===== config.mk =====
export PLATFORM = asap7
export DESIGN_NAME = tcam_match_resolver_flat
export DESIGN_NICKNAME = d
export VERILOG_FILES = /design/src/rtl/tcam_match_resolver_if.sv /design/src/rtl/tcam_match_resolver.sv /design/src/flat_wrapper.sv
export SDC_FILE = /design/constraint.sdc
export NUM_CORES = 1
export LEC_CHECK = 0
export ABC_AREA = 1
export BUFFER_PORTS_ARGS = -buffer_cell BUFx2_ASAP7_75t_R
export CAP_MARGIN = 15
export CORE_UTILIZATION = 35
export CORNER = TC
export CTS_CLUSTER_SIZE = 40
export DETAILED_ROUTE_END_ITERATION = 16
export GPL_ROUTABILITY_DRIVEN = 0
export GPL_TIMING_DRIVEN = 0
export HOLD_SLACK_MARGIN = 6.0
export SYNTH_ARGS = -nofsm -noshare
export SYNTH_HDL_FRONTEND = slang
export SYNTH_SLANG_ARGS = --single-unit
export TNS_END_PERCENT = 100

===== constraint.sdc =====
# times in ps, capacitances in fF
create_clock -name clock -period 990 [get_ports clock]
set_input_delay 297 -clock clock [delete_from_list [all_inputs] [get_ports clock]]
set_output_delay 297 -clock clock [all_outputs]
set_load 2 [all_outputs]

===== src/rtl/tcam_match_resolver_if.sv =====
`default_nettype none
// ============================================================================
// Module   : tcam_match_resolver_if
// Brief    : Match-vector input and address-output handshake bundle.
// Revision : 1.0
// ============================================================================
interface tcam_match_resolver_if #(
    parameter int address_size = 4
);
    localparam int N = 1 << address_size;

    logic [N-1:0]            matched;
    logic                    match_valid;
    logic                    match_ready;
    logic [address_size-1:0] address;
    logic                    address_valid;
    logic                    address_ready;
    logic [address_size:0]   count;
    logic                    hit;
    logic                    done;

    // The master side is the TCAM / consumer environment; the resolver is the slave.
    modport master (
        output matched, match_valid, address_ready,
        input  match_ready, address, address_valid, count, hit, done
    );

    modport slave (
        input  matched, match_valid, address_ready,
        output match_ready, address, address_valid, count, hit, done
    );
endinterface
`default_nettype wire


===== src/rtl/tcam_match_resolver.sv =====
`default_nettype none
// ============================================================================
// Module   : tcam_match_resolver
// Brief    : Serialises a TCAM match vector into lowest-index-first addresses.
// Revision : 1.0
// ============================================================================
module tcam_match_resolver #(
    parameter int address_size = 4
) (
    input  wire logic             clock,
    input  wire logic             reset,
    tcam_match_resolver_if.slave  bus
);
    localparam int N = 1 << address_size;

    typedef enum logic [1:0] {
        IDLE   = 2'd0,
        EMIT   = 2'd1,
        FINISH = 2'd2
    } state_t;

    state_t                  r_state;
    state_t                  w_state_next;
    logic [N-1:0]            r_pending;
    logic [N-1:0]            w_pending_rest;
    logic [address_size:0]   r_count;
    logic [address_size:0]   w_popcount;
    logic                    r_hit;
    logic [address_size-1:0] w_low_index;
    logic                    w_accept;
    logic                    w_emit;

    assign w_accept = bus.match_valid & (r_state == IDLE);
    assign w_emit   = (r_state == EMIT) & bus.address_ready;

    // Clearing the lowest set bit leaves exactly the matches still to emit.
    assign w_pending_rest = r_pending & (r_pending - N'(1));

    always_comb begin
        w_popcount = '0;
        for (int i = 0; i < N; i++) begin
            w_popcount = w_popcount + (address_size + 1)'(bus.matched[i]);
        end
    end

    // Scan downward so the lowest set index is the one that sticks.
    always_comb begin
        w_low_index = '0;
        for (int i = N - 1; i >= 0; i--) begin
            if (r_pending[i]) begin
                w_low_index = address_size'(i);
            end
        end
    end

    always_ff @(posedge clock or negedge reset) begin
        if (!reset) begin
            r_state <= IDLE;
        end else begin
            r_state <= w_state_next;
        end
    end

    always_comb begin
        w_state_next = r_state;
        case (r_state)
            IDLE: begin
                if (w_accept) begin
                    w_state_next = (w_popcount != '0) ? EMIT : FINISH;
                end
            end
            EMIT: begin
                if (w_emit && (w_pending_rest == '0)) begin
                    w_state_next = FINISH;
                end
            end
            FINISH:  w_state_next = IDLE;
            default: w_state_next = IDLE;
        endcase
    end

    always_ff @(posedge clock or negedge reset) begin
        if (!reset) begin
            r_pending <= '0;
            r_count   <= '0;
            r_hit     <= 1'b0;
        end else if (w_accept) begin
            r_pending <= bus.matched;
            r_count   <= w_popcount;
            r_hit     <= (w_popcount != '0);
        end else if (w_emit) begin
            r_pending <= w_pending_rest;
        end
    end

    // Gating with reset keeps match_ready low for the whole time reset is held.
    assign bus.match_ready   = reset & (r_state == IDLE);
    assign bus.address_valid = (r_state == EMIT);
    assign bus.address       = (r_state == EMIT) ? w_low_index : '0;
    assign bus.count         = r_count;
    assign bus.hit           = r_hit;
    assign bus.done          = (r_state == FINISH);

endmodule
`default_nettype wire


===== src/flat_wrapper.sv =====
// flat-port wrapper written by rule: the top's interface ports become plain ports
module tcam_match_resolver_flat 
#(
    parameter int address_size = 4
)
  (clock, reset, bus_matched, bus_match_valid, bus_address_ready, bus_match_ready, bus_address, bus_address_valid, bus_count, bus_hit, bus_done);
  tcam_match_resolver_if #(.address_size(address_size)) bus_i ();
  input  wire logic clock;
  input  wire logic reset;
  input wire logic [$bits(bus_i.matched)-1:0] bus_matched;
  input wire logic [$bits(bus_i.match_valid)-1:0] bus_match_valid;
  input wire logic [$bits(bus_i.address_ready)-1:0] bus_address_ready;
  output wire logic [$bits(bus_i.match_ready)-1:0] bus_match_ready;
  output wire logic [$bits(bus_i.address)-1:0] bus_address;
  output wire logic [$bits(bus_i.address_valid)-1:0] bus_address_valid;
  output wire logic [$bits(bus_i.count)-1:0] bus_count;
  output wire logic [$bits(bus_i.hit)-1:0] bus_hit;
  output wire logic [$bits(bus_i.done)-1:0] bus_done;
  assign bus_i.matched = bus_matched;
  assign bus_i.match_valid = bus_match_valid;
  assign bus_i.address_ready = bus_address_ready;
  assign bus_match_ready = bus_i.match_ready;
  assign bus_address = bus_i.address;
  assign bus_address_valid = bus_i.address_valid;
  assign bus_count = bus_i.count;
  assign bus_hit = bus_i.hit;
  assign bus_done = bus_i.done;
  tcam_match_resolver #(.address_size(address_size)) u_core (.clock(clock), .reset(reset), .bus(bus_i));
endmodule

===== asap7_excerpts/config.mk =====
# Excerpt of asap7/config.mk
# The design's config.mk overrides what is set with ?=.
export DONT_USE_CELLS          = *x1p*_ASAP7* *xp*_ASAP7*
export DONT_USE_CELLS          += SDF* ICG*
export IO_PLACER_H             ?= M4
export IO_PLACER_V             ?= M5
export MIN_ROUTING_LAYER       ?= M2
export MIN_CLK_ROUTING_LAYER   ?= M4
export MAX_ROUTING_LAYER       ?= M7

===== asap7_excerpts/tech.lef =====
# Excerpt of asap7/lef/asap7_tech_1x_201209.lef
LAYER M2
  TYPE ROUTING ;
  DIRECTION HORIZONTAL ;
  WIDTH 0.018 ;
  PITCH 0.045 0.036 ;
END M2
LAYER M3
  TYPE ROUTING ;
  DIRECTION VERTICAL ;
  PITCH 0.036 ;
  WIDTH 0.018 ;
END M3
LAYER M4
  TYPE ROUTING ;
  DIRECTION HORIZONTAL ;
  PITCH 0.048 ;
  WIDTH 0.024 ;
END M4
LAYER M5
  TYPE ROUTING ;
  DIRECTION VERTICAL ;
  PITCH 0.048 ;
  WIDTH 0.024 ;
END M5
LAYER M6
  TYPE ROUTING ;
  DIRECTION HORIZONTAL ;
  PITCH 0.064 ;
  WIDTH 0.032 ;
END M6
LAYER M7
  TYPE ROUTING ;
  DIRECTION VERTICAL ;
  PITCH 0.064 ;
  WIDTH 0.032 ;
  TYPE ROUTING ;
  DIRECTION VERTICAL ;
END M7
# Excerpt of asap7/lef/asap7sc7p5t_28_R_1x_220121a.lef
SITE asap7sc7p5t
  CLASS CORE ;
  SIZE 0.054 BY 0.270 ;
END asap7sc7p5t

===== asap7_excerpts/setRC.tcl =====
# Excerpt of asap7/setRC.tcl
# Resistance in kohm and capacitance in fF, per um of wire. Final timing uses extracted values instead.
set_layer_rc -layer M2 -resistance 4.62311E-02 -capacitance 1.84542E-01
set_layer_rc -layer M3 -resistance 3.63251E-02 -capacitance 1.53955E-01
set_layer_rc -layer M4 -resistance 2.03083E-02 -capacitance 1.89434E-01
set_layer_rc -layer M5 -resistance 1.93005E-02 -capacitance 1.71593E-01
set_layer_rc -layer M6 -resistance 1.18619E-02 -capacitance 1.76146E-01
set_layer_rc -layer M7 -resistance 1.25311E-02 -capacitance 1.47030E-01
set_wire_rc -signal -resistance 3.23151E-02 -capacitance 1.73323E-01
set_wire_rc -clock -resistance 5.13971E-02 -capacitance 1.44549E-01

===== asap7_excerpts/cells.lib =====
/* Excerpt of the cell library that the flow read, with its values unchanged. It holds, for a
   selection of cell families, the type with the most total area after synthesis of run 1. Some
   cells of the worst setup path after layout of run 1 are included. Delay tables are given for some
   arcs of that path. Units and nominal conditions, the same in each file, are given once.
   Everything else is left out. */
/* asap7/lib/NLDM/asap7sc7p5t_INVBUF_RVT_TT_nldm_220122.lib.gz */
library (asap7sc7p5t_INVBUF_RVT_TT_nldm_211120) {
  delay_model : table_lookup;
  capacitive_load_unit (1,ff);
  leakage_power_unit : "1pW";
  time_unit : "1ps";
  voltage_unit : "1V";
  input_threshold_pct_fall : 50;
  input_threshold_pct_rise : 50;
  nom_temperature : 25;
  nom_voltage : 0.7;
  output_threshold_pct_fall : 50;
  output_threshold_pct_rise : 50;
  slew_lower_threshold_pct_fall : 10;
  slew_lower_threshold_pct_rise : 10;
  slew_upper_threshold_pct_fall : 90;
  slew_upper_threshold_pct_rise : 90;
  operating_conditions (PVT_0P7V_25C) {
    process : 1;
    temperature : 25;
    voltage : 0.7;
  }
  lu_table_template (delay_template_7x7_x1) {
    variable_1 : input_net_transition;
    variable_2 : total_output_net_capacitance;
  }
  cell (INVx1_ASAP7_75t_R) {
    area : 0.04374;
    leakage_power () {
      value : 51.1588;
    }
    pin (Y) {
      direction : output;
      function : "!A";
      timing () {
        related_pin : "A";
        timing_sense : negative_unate;
        timing_type : combinational;
        cell_rise (delay_template_7x7_x1) {
          index_1 ("5, 10, 20, 40, 80, 160, 320");
          index_2 ("0.72, 1.44, 2.88, 5.76, 11.52, 23.04, 46.08");
          values ( \
            "6.90715, 9.84125, 15.5755, 26.9756, 49.6911, 95.0852, 185.841", \
            "8.69936, 11.6159, 17.3129, 28.738, 51.4415, 96.774, 187.526", \
            "11.5932, 15.2686, 21.1646, 32.4575, 55.0418, 100.506, 191.151", \
            "15.6899, 20.6986, 28.2361, 39.9619, 62.513, 107.798, 198.791", \
            "21.0838, 28.1233, 38.7407, 54.3196, 77.9532, 123.03, 213.516", \
            "28.5652, 38.3047, 53.061, 74.7708, 106.1, 154.007, 243.749", \
            "38.8422, 52.0426, 72.259, 102.852, 146.785, 210.057, 305.864" \
          );
        }
      }
    }
    pin (A) {
      direction : input;
      capacitance : 0.619928;
    }
  }
}
/* asap7/lib/NLDM/asap7sc7p5t_OA_RVT_TT_nldm_211120.lib.gz */
library (asap7sc7p5t_OA_RVT_TT_nldm_211120) {
  cell (OAI21x1_ASAP7_75t_R) {
    area : 0.11664;
    leakage_power () {
      value : 140.085;
    }
    pin (Y) {
      direction : output;
      function : "(!A1 * !A2) + (!B)";
    }
    pin (A1) {
      direction : input;
      capacitance : 1.1124;
    }
    pin (A2) {
      direction : input;
      capacitance : 0.952497;
    }
    pin (B) {
      direction : input;
      capacitance : 1.25069;
    }
  }
}
/* asap7/lib/NLDM/asap7sc7p5t_SEQ_RVT_TT_nldm_220123.lib */
library (asap7sc7p5t_SEQ_RVT_TT_nldm_220123) {
  cell (DFFASRHQNx1_ASAP7_75t_R) {
    area : 0.37908;
    leakage_power () {
      value : 288.555;
    }
    pin (QN) {
      direction : output;
      function : "IQN";
    }
    pin (CLK) {
      direction : input;
      capacitance : 0.462899;
    }
    pin (D) {
      direction : input;
      capacitance : 0.561679;
    }
    pin (RESETN) {
      direction : input;
      capacitance : 0.73979;
    }
    pin (SETN) {
      direction : input;
      capacitance : 1.07945;
    }
    ff (IQN,IQNN) {
      clear : "!SETN";
      clocked_on : "CLK";
      next_state : "!D";
      preset : "!RESETN";
    }
  }
}
/* asap7/lib/NLDM/asap7sc7p5t_SIMPLE_RVT_TT_nldm_211120.lib.gz */
library (asap7sc7p5t_SIMPLE_RVT_TT_nldm_211120) {
  lu_table_template (delay_template_7x7_x1) {
    variable_1 : input_net_transition;
    variable_2 : total_output_net_capacitance;
  }
  cell (FAx1_ASAP7_75t_R) {
    area : 0.20412;
    leakage_power () {
      value : 212.189;
    }
    pin (CON) {
      direction : output;
      function : "(!A * !B) + (!A * !CI) + (!B * !CI)";
    }
    pin (SN) {
      direction : output;
      function : "(A * B * !CI) + (A * !B * CI) + (!A * B * CI) + (!A * !B * !CI)";
    }
    pin (A) {
      direction : input;
      capacitance : 1.82696;
    }
    pin (B) {
      direction : input;
      capacitance : 1.99671;
    }
    pin (CI) {
      direction : input;
      capacitance : 1.49446;
    }
  }
  cell (NAND2x1_ASAP7_75t_R) {
    area : 0.08748;
    pin (Y) {
      direction : output;
      function : "(!A) + (!B)";
      timing () {
        related_pin : "A";
        timing_sense : negative_unate;
        timing_type : combinational;
        cell_rise (delay_template_7x7_x1) {
          index_1 ("5, 10, 20, 40, 80, 160, 320");
          index_2 ("0.72, 1.44, 2.88, 5.76, 11.52, 23.04, 46.08");
          values ( \
            "10.3771, 13.3413, 19.1228, 30.5845, 53.379, 98.8811, 189.833", \
            "12.0925, 15.154, 20.9162, 32.3863, 55.2153, 100.62, 191.583", \
            "15.7507, 18.7545, 24.5881, 36.0576, 58.8838, 104.254, 195.214", \
            "21.3315, 25.3203, 32.1452, 43.7216, 66.2966, 111.945, 202.613", \
            "29.1912, 34.8475, 43.9521, 58.3469, 81.6269, 126.7, 217.199", \
            "40.4332, 48.1528, 60.5689, 80.4883, 110.823, 157.212, 247.532", \
            "57.4361, 67.6185, 84.5849, 111.54, 153.242, 214.379, 309.309" \
          );
        }
      }
    }
    pin (A) {
      direction : input;
      capacitance : 0.990183;
    }
    pin (B) {
      direction : input;
      capacitance : 0.990331;
    }
  }
  cell (NOR2x1_ASAP7_75t_R) {
    area : 0.08748;
    pin (Y) {
      direction : output;
      function : "(!A * !B)";
      timing () {
        related_pin : "B";
        timing_sense : negative_unate;
        timing_type : combinational;
        cell_fall (delay_template_7x7_x1) {
          index_1 ("5, 10, 20, 40, 80, 160, 320");
          index_2 ("0.72, 1.44, 2.88, 5.76, 11.52, 23.04, 46.08");
          values ( \
            "7.43746, 9.9339, 14.7059, 24.0768, 42.7838, 80.1094, 154.764", \
            "9.06089, 11.5417, 16.4448, 25.7787, 44.5342, 81.8424, 156.466", \
            "11.6821, 14.8341, 19.867, 29.299, 48.0189, 85.2409, 159.968", \
            "15.2783, 19.5744, 26.2043, 36.3938, 55.0684, 92.5107, 166.811", \
            "20.1884, 25.9605, 35.1044, 48.7026, 69.7167, 107.044, 181.205", \
            "26.9752, 34.8514, 47.2917, 66.0905, 94.0984, 135.964, 210.14", \
            "36.3657, 47.0843, 63.6853, 89.4632, 127.108, 184.665, 268.804" \
          );
        }
      }
    }
    pin (A) {
      direction : input;
      capacitance : 1.00136;
    }
    pin (B) {
      direction : input;
      capacitance : 1.01718;
    }
  }
}

### After elaboration in Yosys (flattened, before gate mapping)

Index checks and enable logic that the tools add are counted.

| storage, ports and cells | value |
|---|---|
| register bits | 24 |
| logic and storage cells | 57 |
| output and inout port bits | 13 |
| bits of input ports | 20 |

| cells by class | value |
|---|---|
| add/sub/neg operators | 16 |
| bitwise operators | 4 |
| mux-type cells | 23 |
| reduce and logical (&&, ||, !) cells | 6 |
| equal/unequal tests | 4 |

Operators by type and width:

| kind | count |
|---|---|
| $add 5x1->5 | 14 |
| $mux 4 | 17 |
| $mux 16 | 2 |
| $and 16x16->16 | 1 |
| $logic_not 16->1 | 1 |
| $sub 16x1->16 const B | 1 |
| $mux 2 | 3 |
| $reduce_bool 5->1 | 1 |
| $ne 2x1->1 const B | 2 |
| $pmux 2 s2 | 1 |
| $and 1x1->1 | 3 |
| $add 1x1->2 | 1 |
| $eq 2x1->1 const B | 1 |
| $eq 2x2->1 const B | 1 |
| $logic_not 2->1 | 1 |
| $reduce_and 2->1 | 1 |
| $reduce_bool 2->1 | 1 |
| $logic_and 1x1->1 | 1 |

### Longest topological paths before layout

Gate-level depths: netlist of run 1.

| depth | value |
|---|---|
| depth after elaboration | 19 |
| gate-level depth with buffers | 17 |
| gate-level depth less buffers | 17 |

### Worst setup path after synthesis of run 1

Ideal clock, no wire load.

| timing path | value |
|---|---|
| kind | input-to-reg |
| from | in bus_matched[1] |
| to | reg u_core.r_hit, in the netlist u_core.bus.hit |
| arrival | 798.3 ps |
| data required time | 967.4 ps |
| setup slack | 169.1 ps |
| path buffers | 0 |
| cell stages on the path | 17 |
| cells stage by stage | XNOR2x2 -> FAx1 -> INVx1 -> FAx1 -> INVx1 -> FAx1 -> INVx1 -> FAx1 -> INVx1 -> FAx1 -> FAx1 -> INVx1 -> NOR2x1 -> NAND2x1 -> AOI21x1 -> AO21x1 -> NAND2x1 |

| between the ends | value |
|---|---|
| longest elaborated chain between the ends | 16 |

RTL lines:

| what | RTL line | text |
|---|---|---|
| start: declaration | flat_wrapper.sv:10 | `input wire logic [$bits(bus_i.matched)-1:0] bus_matched;` |
| $add 1x1->2 | tcam_match_resolver.sv:42 | `w_popcount = w_popcount + (address_size + 1)'(bus.matched[i]);` |
| $add 5x1->5 (14 in a row) | tcam_match_resolver.sv:42 |  |
| $reduce_bool 5->1 | tcam_match_resolver.sv:90 | `r_hit <= (w_popcount != '0);` |
| end signal: assignment | tcam_match_resolver.sv:90 |  |
| end: declaration | tcam_match_resolver.sv:28 | `logic r_hit;` |

Every way passes these cells.
A chain may end at the register's enable or synchronous reset.

### Worst setup path after layout of run 1

Ends and elaborated chain as after synthesis.

### The excerpt's cells in the synthesized netlist of run 1

Instances and area:

| library cell | count | area of all instances (um^2) |
|---|---|---|
| DFFASRHQNx1 | 24 | 9.098 |
| INVx1 | 57 | 2.493 |
| OAI21x1 | 19 | 2.216 |
| FAx1 | 10 | 2.041 |
| NAND2x1 | 20 | 1.750 |
| NOR2x1 | 15 | 1.312 |
| types not in the excerpt (24) | 97 | 11.227 |
| total | 242 | 30.137 |

### Worst setup path after layout of run 1, arc by arc

Loads are pin plus wire capacitance. Wire resistance can move a delay away from a plain table lookup.

| launch | value |
|---|---|
| kind | input-to-reg |
| input arrival | 297.0 ps |

Arcs:

| library cell | timing arc | edge in and out | input wire delay (ps) | slew at the input (ps) | output load (fF) | cell delay (ps) | arrival at the output (ps) |
|---|---|---|---|---|---|---|---|
| BUFx2 | A to Y | rise to rise | 0.0 | 0.1 | 3.85 | 20.6 | 317.6 |
| XNOR2x2 | B to Y | rise to fall | 0.5 | 21.4 | 1.62 | 38.9 | 357.0 |
| FAx1 | CI to SN | fall to rise | 0.1 | 12.6 | 0.75 | 37.1 | 394.3 |
| INVx1 | A to Y | rise to fall | 0.1 | 37.0 | 1.59 | 17.8 | 412.1 |
| FAx1 | CI to CON | fall to rise | 0.1 | 19.8 | 2.05 | 33.7 | 445.9 |
| FAx1 | CON to SN | rise to fall | 0.0 | 55.0 | 0.86 | 21.4 | 467.3 |
| INVx1 | A to Y | fall to rise | 0.1 | 30.5 | 1.65 | 19.1 | 486.5 |
| FAx1 | CI to CON | rise to fall | 0.1 | 22.5 | 2.08 | 27.7 | 514.3 |
| FAx1 | CON to SN | fall to rise | 0.0 | 39.4 | 0.67 | 21.2 | 535.5 |
| INVx1 | A to Y | rise to fall | 0.0 | 34.3 | 1.78 | 17.9 | 553.4 |
| FAx1 | CI to CON | fall to rise | 0.3 | 20.6 | 3.11 | 42.4 | 596.1 |
| FAx1 | CON to SN | rise to fall | 0.0 | 73.4 | 0.68 | 22.5 | 618.6 |
| INVx1 | A to Y | fall to rise | 0.1 | 27.7 | 1.53 | 17.7 | 636.4 |
| FAx1 | CI to CON | rise to fall | 0.1 | 20.6 | 2.64 | 30.4 | 666.9 |
| FAx1 | CI to CON | fall to rise | 0.1 | 46.1 | 2.67 | 47.3 | 714.3 |
| FAx1 | CON to SN | rise to fall | 0.0 | 68.7 | 0.74 | 22.4 | 736.7 |
| INVx1 | A to Y | fall to rise | 0.1 | 34.8 | 1.81 | 21.1 | 757.9 |
| NOR2x1 | B to Y | rise to fall | 0.1 | 25.0 | 1.03 | 14.0 | 772.0 |
| NAND2x1 | A to Y | fall to rise | 0.1 | 23.6 | 1.19 | 18.8 | 790.9 |
| AOI21x1 | B to Y | rise to fall | 0.1 | 19.8 | 2.15 | 15.1 | 806.1 |
| AO21x1 | A2 to Y | fall to fall | 0.3 | 22.4 | 3.29 | 33.4 | 839.7 |
| NAND2x1 | B to Y | fall to rise | 0.3 | 28.2 | 0.63 | 14.6 | 854.7 |

| at the end point | value |
|---|---|
| arrival | 854.8 ps |
| data required time | 1,022.9 ps |
| setup slack | 168.1 ps |

==> results.txt, run 1 <==
* Via count of the first global-routing pass: 2127
- Largest stage delay on the critical path: 70 ps
- X dimension of the die: 11.3 um
- DP HPWL: 496 um
- Share of the synthesized area in the top cell type: 30.2%
* Maximum clock insertion buffer count: 2
- Total clock buffers created by CTS: 3
* Placed cells: 365
- Registers take 9.10 um2.
* Starting DRT DRC Count: 28
- STA classifies the critical path startpoint as an input pin.
* Netlist cell types: 30
- The synthesized design contains 24 register bits.
- H-Tree Level Count: 1
* Total GRT Usage: 6.34%
- Share of cells above drive strength 1: 26.2%
- Total Neg Setup Slack: 0 ps
- Max Transition Viols Final: 0
* Number of routed nets with antenna violations: 0
* IR Drop Worst-Case VDD: 1.41 mV
* Sw frac: 51.7%
* Detailed-route vias per instance: 5.81
- Class of the tightest hold or removal check: flip-flop to flip-flop
* Worst slew pin tran: 117 ps
* Fin worst setup slack: 168 ps
- In this run the mean area of a mapped cell was 0.125 um2.
- Setup repair after global routing left no endpoint under its margin.
- The biggest area contributor in the post-synthesis netlist is DFFASRHQNx1_ASAP7_75t_R.
* Max capacitance violation total: 0
- Crit path time final: 822 ps
* Root buffer selected by CTS: BUFx2_ASAP7_75t_R
* Total buffers and inverters traversed by the critical path: 6
- Once layout is done, the placed cells without fillers occupy 35.9 um2.
* Worst clock skew: 5.61 ps
* Die area: 127 um2
- Placed Instance Area: 35.5 um2
* Net switching power: 0.000126 W
- Number of core rows: 34
* Reg power frac: 23.1%
- The final layout contains routed wiring with a total length of 614 um.
- The slowest stage of the critical path belongs to the cell FAx1_ASAP7_75t_R.
* Crit end category: flip-flop
- Layout area overhead: 19.0%
- WP data arrival: 855 ps
- Setup Buffers After CTS: 0
* Area contributors post-synth: DFFASRHQNx1_ASAP7_75t_R, INVx1_ASAP7_75t_R, OAI21x1_ASAP7_75t_R
- Cell-internal power: 0.000118 W
* Netlist area before placement: 30.1 um2
- Measured along the y axis, the die boundary spans 11.3 um.
* Total power per unit cell area: 6820 mW/mm2
- List of cells traversed by the critical path: BUFx2 > XNOR2x2 > FAx1 > INVx1 > FAx1 > INVx1 > FAx1 > INVx1 > FAx1 > INVx1 > FAx1 > FAx1 > INVx1 > NOR2x1 > NAND2x1 > AOI21x1 > AO21x1 > NAND2x1
* Routed wire length per instance: 1.66 um
- By startpoint and endpoint, the worst setup path is classified as input pin to flip-flop.
* Final antenna diode count: 0
* Run status: completed
* Total congestion overflow: 0
- Input and output buffers added on the ports amount to 32.
* Post-synthesis cell count: 242
* Post-cts gate resize count: 0
- Timing analysis after detailed placement gives a worst setup slack of 109 ps.
- Clock Latency Late Sink: 51 ps
* Clock edge transition at the registers on the reported setup and hold paths: 45 ps
- For this run, the number of Yosys warnings is 1.
* Total core area: 84.8 um2
- Setup Viol. Count Final: 0
- Proportion of power drawn by the clock network: 6.5%
- Sum of internal, switching and leakage power: 0.000244 W
* Headroom to the max-slew limit: 63.6%
* Share of the clock period used by the worst path after layout: 83.0%
- Along the worst path, the maximum fanout reaches 3.
* Data required, critical path: 1023 ps
- Pleak: 21.8 nW
- Most numerous cell on the critical path: FAx1_ASAP7_75t_R
- TritonCTS built the clock tree.
* Count of boundary I/O pins: 33
* Clock sink total: 24
* Comb pwr share: 70.4%
- On the critical path the largest part of the delay comes from adder cells.
- Remaining DRCs: 0
- Detailed routing inserted a total of 2143 vias.
* Multi-input combinational cell area: 17.6 um2
* Hold Violations, Final: 0
* Maximum number of pins on one net before global-route repair: 26
* Hold Buf Count CTS: 0
* Wire length of the first global-routing pass: 998 um
* Pre-Repair DR Iteration Count: 2
- The filler cells instantiated in the layout total 464.
* Peak clock frequency supported by timing: 1220 MHz
* Count of placed standard cells in the final layout, fillers left out: 369
- Sequential elements use 30.2% of the synthesized area.
- Effective utilization at floorplan: 35.6%
- The net count of the finished layout is 332.
[placed cells by master, fill, tap and decap left out, drive strengths merged, types with 9 or more instances in the layout]
cell	netlist	final
INV	59	59
OAI21	19	19
NOR2	22	22
TIEHI	1	24
DFFASRHQN	24	24
OA21	9	9
BUF	7	43
FA	10	10
AO21	22	22
AOI21	11	11
NAND2	28	28
[routing by layer]
layer | up-vias | global-route usage [%] | wire [um]
M7 | - | 0 | 0
M6 | 0 | 0 | 0
M5 | 0 | 2.21 | 23
M4 | 28 | 0.969 | 39
M3 | 101 | 12.9 | 312
M2 | 1187 | 14.8 | 238
M1 | 827 | - | -
[synth_stat cells]
cell                      n
INVx2_ASAP7_75t_R         2
FAx1_ASAP7_75t_R         10
INVx1_ASAP7_75t_R        57
BUFx6f_ASAP7_75t_R        3
NAND3x1_ASAP7_75t_R       3
DFFASRHQNx1_ASAP7_75t_R  24
AOI211x1_ASAP7_75t_R      1
AOI21x1_ASAP7_75t_R      11
AND3x1_ASAP7_75t_R        3
OR3x1_ASAP7_75t_R         2
NAND2x2_ASAP7_75t_R       8
XNOR2x1_ASAP7_75t_R       1
OA21x2_ASAP7_75t_R        9
BUFx2_ASAP7_75t_R         3
AO21x1_ASAP7_75t_R       22
OAI21x1_ASAP7_75t_R      19
NOR2x2_ASAP7_75t_R        7
OA211x2_ASAP7_75t_R       2
NOR2x1_ASAP7_75t_R       15
AO22x1_ASAP7_75t_R        7
AND2x2_ASAP7_75t_R        3
MAJx2_ASAP7_75t_R         1
NAND3x2_ASAP7_75t_R       1
NAND2x1_ASAP7_75t_R      20
AND2x4_ASAP7_75t_R        1
OAI22x1_ASAP7_75t_R       2
XNOR2x2_ASAP7_75t_R       2
TIEHIx1_ASAP7_75t_R       1
BUFx3_ASAP7_75t_R         1
AOI22x1_ASAP7_75t_R       1
[state kept, by name (all words and copies together) (netlist names)]
signal            cells
u_core.bus.count      5
u_core.bus.hit        1
u_core.r_pending     16
u_core.r_state        2
[cell type report]
type                            count  share of cell area (%)
Buffer                              7                    2.07
Tie cell                           24                    2.93
Inverter                           59                    7.28
Tap cell                           68                    5.53
Multi-Input combinational cell    151                    49.2
Timing Repair Buffer               32                    6.51
Sequential cell                    24                    25.4
Clock buffer                        4                    1.10
[per-stage QoR]
stage	hold WS [ps]	utilization, %
floorplan	60.1	-
global placement	63.0	41.8
detailed placement	63.3	41.8
CTS	61.1	42.3
global route	63.5	42.3
finish	60.3	42.3
[cell families after synthesis]
group	Yosys count	share of synthesized area (%)
fa+ha+maj	11	7.21
simple gates	63	22.8
other cells	1	0.145
buf+inv	66	11.1
compound gates	74	26.9
xor+xnor	3	1.64
flops	24	30.2
[power groups by stage]
stage / Combinational, W / Sequential, W / Clock, W
2_1_floorplan: 0.000148 / 0.0000563 / 0
3_3_place_gp: 0.000172 / 0.0000574 / 0
3_5_place_dp: 0.000173 / 0.0000577 / 0
4_1_cts: 0.000173 / 0.0000566 / 0.0000160
5_1_grt: 0.000182 / 0.0000575 / 0.0000167
6_report: 0.000172 / 0.0000565 / 0.0000158
[path summary, 6_finish.rpt]
path	from	endpoint	slack [ps]	cells after the start
setup / recovery	bus_matched[1]	u_core.bus.hit$_DFFE_PN0P_	168	18
hold / removal	u_core.r_pending[15]$_DFFE_PN0P_	u_core.r_pending[15]$_DFFE_PN0P_	60	1
setup reg to reg	u_core.r_pending[0]$_DFFE_PN0P_	u_core.r_state[0]$_DFFE_PN0P_	669	9
hold reg to reg	u_core.r_pending[15]$_DFFE_PN0P_	u_core.r_pending[15]$_DFFE_PN0P_	60	1
max in group asynchronous	reset	u_core.r_pending[1]$_DFFE_PN0P_	704	1
min in group asynchronous	reset	u_core.r_pending[14]$_DFFE_PN0P_	257	1
No activity file was read; power rests on OpenSTA's default activity.
==> inputs of run 2 (changes only) <==
- clock period: 990 -> 781 ps (I/O delays scaled with it)
==> run 2 against run 1 <==
Compared with the run above:
- utilization increased by 0.65 points
- register-to-register slack got worse by 210 ps
- critical path depth unchanged
- power increased by 28%
- hold slack got worse by 0.061 ps
- sequential share of layout area decreased by 0.39 points
- setup slack got worse by 140 ps
- sequential power increased by 27%
- wire length increased by 0.16%
- combinational power increased by 29%
- largest power group unchanged
==> results.txt, run 2 (same netlist as run 1, synthesis figures left out) <==
- Number of fillers in the final layout: 463 (-0.22%)
* Pleak: 22.7 nW (+3.9%)
* Clock sink total: 24 (unchanged)
- The path with the worst hold slack has its endpoint at u_core.r_pending[15]$_DFFE_PN0P_.
- The die boundary height is 11.3 um (unchanged).
* Pre-Repair DR Iteration Count: 2 (unchanged)
- The portion of total power attributed to sequential cells was 22.8% (-0.3 points).
* Worst R2R End: u_core.r_state[0]$_DFFE_PN0P_
- The largest clock skew in the final design was 5.23 ps (-0.389 ps).
- The horizontal die dimension is 11.3 um (unchanged).
- The largest stage delay on the critical path came to 71 ps (about the same).
* Most flop-heavy register: u_core.r_pending
- The placeable core region was 84.8 um2 (unchanged).
- Count of boundary I/O pins: 33 (unchanged)
- The maximum vdd ir drop was 1.81 mV (+29%).
- Flip-flop count of the largest register after layout: 16 (unchanged)
* Clock tree from TritonCTS: built
* Maximum clock insertion buffer count: 2 (unchanged)
- The total clock buffers created by CTS was 3 (unchanged).
- The slew of the pin with the lowest slew margin is 116 ps (-0.0694 ps).
- Number of buffers inserted by port buffering: 32 (unchanged)
- Proportion of power drawn by the clock network: 6.5% (about the same)
- Slowest cell on crit path: FAx1_ASAP7_75t_R
- Kind of cell with the highest combined delay on the critical path: adder cells
* Max capacitance violation total: 0 (unchanged)
* Detailed-route vias per instance: 5.77 (-0.62%)
* Multi-input combinational cell area: 17.7 um2 (about the same)
- Root buffer selected by CTS: BUFx2_ASAP7_75t_R
- The maximum level of the CTS H-tree was 1 (unchanged).
* Data required, critical path: 815 ps (-208 ps)
* Total GRT Usage: 6.34% (unchanged)
- Number of core rows: 34 (unchanged)
- The arrival time reported for the critical path endpoint came to 785 ps (-70 ps).
- Source of the worst register-to-register timing path: u_core.r_pending[0]$_DFFE_PN0P_
* Most numerous cell on the critical path: FAx1_ASAP7_75t_R
- Wire length of the first global-routing pass: 998 um (unchanged)
- Die area: 127 um2 (unchanged)
- Of the available clock period, the critical path in the final layout requires 96.1%.
* Total power per unit cell area: 8630 mW/mm2 (+27%)
- Via count of the first global-routing pass: 2127 (unchanged)
- Slack of the worst reg-to-reg path: 460 ps (-210 ps)
* Number of routed nets with antenna violations: 0 (unchanged)
- Final antenna diode count: 0 (unchanged)
- The switching fraction of total power came to 51.4% (-0.31 points).
- The largest net degree at the start of global routing is 26 (unchanged).
- STA classifies the critical path startpoint as an input pin.
- From synthesis to final layout, the design area changed by 20.8%.
* Number of stages on the worst hold path: 1 (unchanged)
- Detailed-route wire length: 615 um (+0.16%)
* Total congestion overflow: 0 (unchanged)
- The source-to-sink clock delay at the later pin of the worst-skew pair was 51 ps (about the same).
- Crit Path Max Fanout: 3 (unchanged)
- Hold Path Origin: u_core.r_pending[15]$_DFFE_PN0P_
* Headroom to the max-slew limit: 63.6% (about the same)
- Clock edge transition at the registers on the reported setup and hold paths: 46 ps (about the same)
* Combined flip-flop and latch cell area: 9.10 um2 (unchanged)
- The detailed-route DRC error count is 0 (unchanged).
- The detailed placement HPWL came to 496 um (unchanged).
* Crit end category: flip-flop
- The via total after detailed routing is 2147 (+0.19%).
- Net switching power: 0.000161 W (+28%)
- The starting DRC count in detailed routing was 28 (unchanged).
- Class of the tightest hold or removal check: flip-flop to flip-flop
- Share of cells above drive strength 1: 27.6% (+1.4 points)
- Crit path kind: input pin to flip-flop
- The run finished with clean final reports.
* Number of nets at the end of the flow: 335 (+0.90%)
- The critical path goes through BUFx6f > XNOR2x2 > FAx1 > INVx1 > FAx1 > INVx1 > FAx1 > INVx1 > FAx1 > INVx1 > FAx1 > FAx1 > INVx1 > NOR2x1 > NAND2x1 > AOI21x1 > AO21x2 > NAND2x1.
* Total buffers and inverters traversed by the critical path: 6 (unchanged)
* Leading cell type in the layout, fill and taps excluded: INVx1_ASAP7_75t_R
- Routed wire length per instance: 1.65 um (-0.64%)
- The total count of max-transition violations in the final report came to 0 (unchanged).
* Effective utilization at floorplan: 35.6% (unchanged)
- Total Neg Setup Slack: 0 ps (unchanged)
- R2r worst-path depth: 9 (unchanged)
* Comb pwr share: 70.8% (+0.4 points)
- For this run, the top clock speed supported by timing is 1330 MHz.
* Post-Route Hold Slack: 60.2 ps (-0.0615 ps)
* Commonest cells after routing, fill and taps aside: INVx1_ASAP7_75t_R, BUFx2_ASAP7_75t_R, DFFASRHQNx1_ASAP7_75t_R, TIEHIx1_ASAP7_75t_R, AO21x1_ASAP7_75t_R
- Setup Viol. Count Final: 0 (unchanged)
- Crit path time final: 751 ps
- Hold Violations, Final: 0 (unchanged)
* Cell-internal power: 0.000153 W (+29%)
[run 2: through the flow]
| step | util, % | setup slack [ps] | total power [W] | std cells | cell area (um2) |
|---|---|---|---|---|---|
| after floorplan | - | 22.8 | 0.000259 | 265 | 31.1 |
| after global placement | 41.8 | -35.3 | 0.000291 | 365 | 35.5 |
| after detailed placement | 41.8 | -36.8 | 0.000292 | 365 | 35.5 |
| after CTS | 42.3 | 17.9 | 0.000312 | 369 | 35.9 |
| after global routing | 42.9 | -1.64 | 0.000329 | 372 | 36.4 |
| final | 42.9 | 30.5 | 0.000314 | 372 | 36.4 |
[run 2: repair_timing]
item,CTS,global route
resized for setup,0,9
endpoints found under the setup margin,0,2
setup buffers,0,3
hold buffers,0,0
endpoints found under the hold margin,0,0
[run 2: routing by layer]
metal	up-vias	GRT usage (%)	wire (um)
M7	-	0	0
M6	0	0	0
M5	0	2.21	23
M4	28	0.969	35
M3	97	12.9	312
M2	1189	14.8	242
M1	833	-	-
[run 2: how the worst max path moves through the flow]
stage | end | slack [ps] | startpoint | cells past startpoint
detailed placement | u_core.bus.hit$_DFFE_PN0P_ | -37 | bus_matched[1] | 18
CTS | u_core.bus.hit$_DFFE_PN0P_ | 18 | bus_matched[1] | 18
finish | u_core.bus.hit$_DFFE_PN0P_ | 30 | bus_matched[0] | 18
floorplan | u_core.bus.hit$_DFFE_PN0P_ | 23 | bus_matched[1] | 17
global placement | u_core.bus.hit$_DFFE_PN0P_ | -35 | bus_matched[1] | 18
global route | u_core.bus.hit$_DFFE_PN0P_ | -2 | bus_matched[0] | 18
[run 2: power by group through the flow]
stage,clock [W],sequential [W],combinational [W]
detailed placement,0,0.0000732,0.000219
floorplan,0,0.0000714,0.000188
finish,0.0000203,0.0000716,0.000222
global route,0.0000213,0.0000729,0.000235
global placement,0,0.0000728,0.000218
CTS,0.0000203,0.0000718,0.000220
[run 2: worst register-to-register path: stages, from the launching register on]
cell	delay, ps
DFFASRHQNx1_ASAP7_75t_R	93
NAND2x2_ASAP7_75t_R	36
NOR2x2_ASAP7_75t_R	35
NAND3x2_ASAP7_75t_R	39
NOR2x2_ASAP7_75t_R	19
OAI21x1_ASAP7_75t_R	20
NOR2x2_ASAP7_75t_R	19
NAND2x1_ASAP7_75t_R	17
OAI21x1_ASAP7_75t_R	16
NAND2x2_ASAP7_75t_R	16
[run 2: layout make-up]
cell class / count / area share [%]
multi-input cells: 151 / 48.5
flip-flops and latches: 24 / 25.0
repair buffers: 35 / 7.85
inverters: 59 / 7.21
well taps: 68 / 5.45
tie cells: 24 / 2.88
plain buffers: 7 / 2.04
clock buffers: 4 / 1.08
==> inputs of run 3 (changes only) <==
- CELL_PAD_IN_SITES_DETAIL_PLACEMENT: unset -> 1
- CELL_PAD_IN_SITES_GLOBAL_PLACEMENT: unset -> 1
- PLACE_DENSITY_LB_ADDON: unset -> 0.1
==> run 3 against run 2 <==
Compared with the run above:
- non-clock buffer count grew 1
- cell area down 0.60%
- utilization down 0.26 points
- critical path depth unchanged
- sequential share of layout area is 0.15 points higher
- fmax is 0.46% lower
- die area did not move
- register-to-register slack better by 4 ps
- global-route usage is 0.42 points higher
- cell count unchanged
- setup slack got worse by 3.5 ps
- clock skew grew 0.29 ps
- critical path type unchanged
- highest routed layer unchanged
==> results.txt, run 3 (same netlist as run 1, synthesis figures left out) <==
* Run status: completed
* Number of stages on the worst hold path: 1 (unchanged)
- Number of nets at the end of the flow: 336 (+0.30%)
- The path class of the tightest hold or removal check is flip-flop to flip-flop.
* Total GRT Usage: 6.76% (+0.42 points)
* CP startpoint: bus_matched[8]
- Commonest cells after routing, fill and taps aside: INVx1_ASAP7_75t_R, BUFx2_ASAP7_75t_R, DFFASRHQNx1_ASAP7_75t_R, TIEHIx1_ASAP7_75t_R, AO21x1_ASAP7_75t_R
* Setup slack at placement: -39.4 ps (-2.51 ps)
* Number of buffers inserted by port buffering: 32 (unchanged)
* M4 track demand over resource: 1.13% (+0.16 points)
* Wire length of the first global-routing pass: 1.05 mm (+4.8%)
- The total count of max-transition violations in the final report came to 0 (unchanged).
- WP data arrival: 787 ps (+3 ps)
- The length of routed M3 wiring came to 314 um (+0.64%).
- Crit Path Max Fanout: 3 (unchanged)
- The total clock sinks was 24 (unchanged).
- The source-to-sink clock delay at the later pin of the worst-skew pair came to 51 ps (about the same).
- The number of flip-flops in the largest register came to 16 (unchanged).
- The detail-routed net length per standard cell came to 1.77 um (+7.2%).
* M3 track demand over resource: 13.1% (+0.27 points)
- Clock edge transition at the registers on the reported setup and hold paths: 44 ps (-2 ps)
- The power density of the placed cells is 8600 mW/mm2 (-0.30%).
* Util after Layout: 42.7% (-0.26 points)
- The proportion of layout cells with a drive suffix above 1 is 27.3% (-0.33 points).
- Crit path kind: input pin to flip-flop
- The worst relative slew slack came to 63.7% (+0.12 points).
- Sum of internal, switching and leakage power: 0.000311 W (-0.90%)
* Count of boundary I/O pins: 33 (unchanged)
* Number of routed nets with antenna violations: 0 (unchanged)
* Most flop-heavy register: u_core.r_pending
* Worst clock skew: 5.51 ps (+0.288 ps)
- The portion of the clock cycle consumed by the worst path in the final layout came to 96.5% (+0.45 points).
- Number of fillers in the final layout: 604 (+30%)
- The number of maximum-capacitance constraint violations is 0 (unchanged).
- In this run the critical register-to-register path is launched from u_core.r_pending[1]$_DFFE_PN0P_.
- The horizontal die dimension is 11.3 um (unchanged).
- The die boundary height was 11.3 um (unchanged).
* Fin worst setup slack: 27.0 ps (-3.48 ps)
* Total congestion overflow: 0 (unchanged)
- The via total after detailed routing was 2149 (+0.093%).
- Maximum number of pins on one net before global-route repair: 26 (unchanged)
- The starting DRC count in detailed routing is 33 (+18%).
* Worst R2R End: u_core.r_state[0]$_DFFE_PN0P_
* Data required, critical path: 814 ps (about the same)
- The number of detailed-route iterations in the first pass was 2 (unchanged).
- Crit path time final: 754 ps (+3.48 ps)
* M2 Routed Length: 293 um (+21%)
- Slack of the worst reg-to-reg path: 464 ps (+4 ps)
* Remaining DRCs: 0 (unchanged)
* Total core area: 84.8 um2 (unchanged)
* Peak clock frequency supported by timing: 1330 MHz (-0.46%)
- The global-route M2 utilization was 16.6% (+1.8 points).
- The aggregate routed wire length came to 659 um (+7.2%).
- The slew of the pin with the lowest slew margin was 116 ps (-0.384 ps).
- Crit end category: flip-flop
- Leading cell type in the layout, fill and taps excluded: INVx1_ASAP7_75t_R
- Maximum clock insertion buffer count: 2 (unchanged)
* Startpoint type of the worst setup path: input pin
- DP HPWL: 531 um (+7.1%)
- IR Drop Worst-Case VDD: 1.69 mV (-6.8%)
- From synthesis to final layout, the design area changed by 20.1%.
* M4 layer wire length in the routed design: 27 um (-23%)
- M2 is the most crowded layer.
- The number of cell rows is 34 (unchanged).
- Effective utilization at floorplan: 35.6% (unchanged)
- Total clock buffers created by CTS: 3 (unchanged)
- TritonCTS built the clock tree.
* Hold Violations, Final: 0 (unchanged)
- Die area: 127 um2 (unchanged)
- Capture point of the critical path: u_core.bus.hit$_DFFE_PN0P_
- The maximum level of the CTS H-tree was 1 (unchanged).
- Setup Viol. Count Final: 0 (unchanged)
- The via-per-instance ratio is 5.78 (about the same).
* R2r worst-path depth: 9 (unchanged)
- Final antenna diode count: 0 (unchanged)
- Via count of the first global-routing pass: 2167 (+1.9%)
- Root buffer selected by CTS: BUFx2_ASAP7_75t_R
- Pleak: 22.3 nW (-1.6%)
[run 3: power breakdown]
part	switching [W]	internal [W]	leakage (nW)
registers	0.0000169	0.0000547	3.92
logic	0.000133	0.0000909	18.2
clock network	0.0000113	0.00000404	0.205
total	0.000162	0.000150	22.3
[run 3: final cells by class]
class	count	area (um2)	share of cell area, %
Multi-Input combinational cell	151	17.7	48.8
Sequential cell	24	9.10	25.1
Timing Repair Buffer	36	2.83	7.82
Inverter	59	2.61	7.21
Tap cell	68	1.98	5.48
Tie cell	24	1.05	2.90
Buffer	7	0.744	2.05
Clock buffer	3	0.219	0.604
[run 3: through the flow]
step           instances  area (um2)  hold slack, ps  setup TNS [ps]
2_1_floorplan        265        31.1            60.1               0
3_3_place_gp         365        35.5            62.7            -106
3_5_place_dp         365        35.5            63.3            -102
4_1_cts              368        35.7            61.4               0
5_1_grt              372        36.2            65.6           -16.6
6_report             372        36.2            61.5               0
[run 3: worst min path at each step]
stage                                             to                              from
detailed placement  u_core.r_pending[15]$_DFFE_PN0P_  u_core.r_pending[15]$_DFFE_PN0P_
global route        u_core.r_pending[15]$_DFFE_PN0P_  u_core.r_pending[15]$_DFFE_PN0P_
finish              u_core.r_pending[15]$_DFFE_PN0P_  u_core.r_pending[15]$_DFFE_PN0P_
global placement    u_core.r_pending[15]$_DFFE_PN0P_  u_core.r_pending[15]$_DFFE_PN0P_
floorplan           u_core.r_pending[15]$_DFFE_PN0P_  u_core.r_pending[15]$_DFFE_PN0P_
CTS                 u_core.r_pending[15]$_DFFE_PN0P_  u_core.r_pending[15]$_DFFE_PN0P_
[run 3: routing by layer]
metal	part of all wire, %	up-vias
M1	-	833
M2	44	1227
M3	48	65
M4	4.1	24
M5	3.5	0
M6	0	0
M7	0	-
[run 3: worst max-delay path, stage by stage]
cell and delay, ps:
BUFx2_ASAP7_75t_R 16, INVx1_ASAP7_75t_R 13, FAx1_ASAP7_75t_R 54, INVx1_ASAP7_75t_R 21, FAx1_ASAP7_75t_R 60, INVx1_ASAP7_75t_R 22
FAx1_ASAP7_75t_R 50, INVx1_ASAP7_75t_R 19, FAx1_ASAP7_75t_R 63, INVx1_ASAP7_75t_R 19, FAx1_ASAP7_75t_R 32, FAx1_ASAP7_75t_R 68
INVx1_ASAP7_75t_R 21, NOR2x1_ASAP7_75t_R 14, NAND2x1_ASAP7_75t_R 17, AOI21x1_ASAP7_75t_R 15, AO21x2_ASAP7_75t_R 34, NAND2x1_ASAP7_75t_R 15
[run 3: timing repair]
action,CTS,global route
endpoints found under the setup margin,0,2
resized for setup,0,7
hold buffers,0,0
setup buffers,0,4
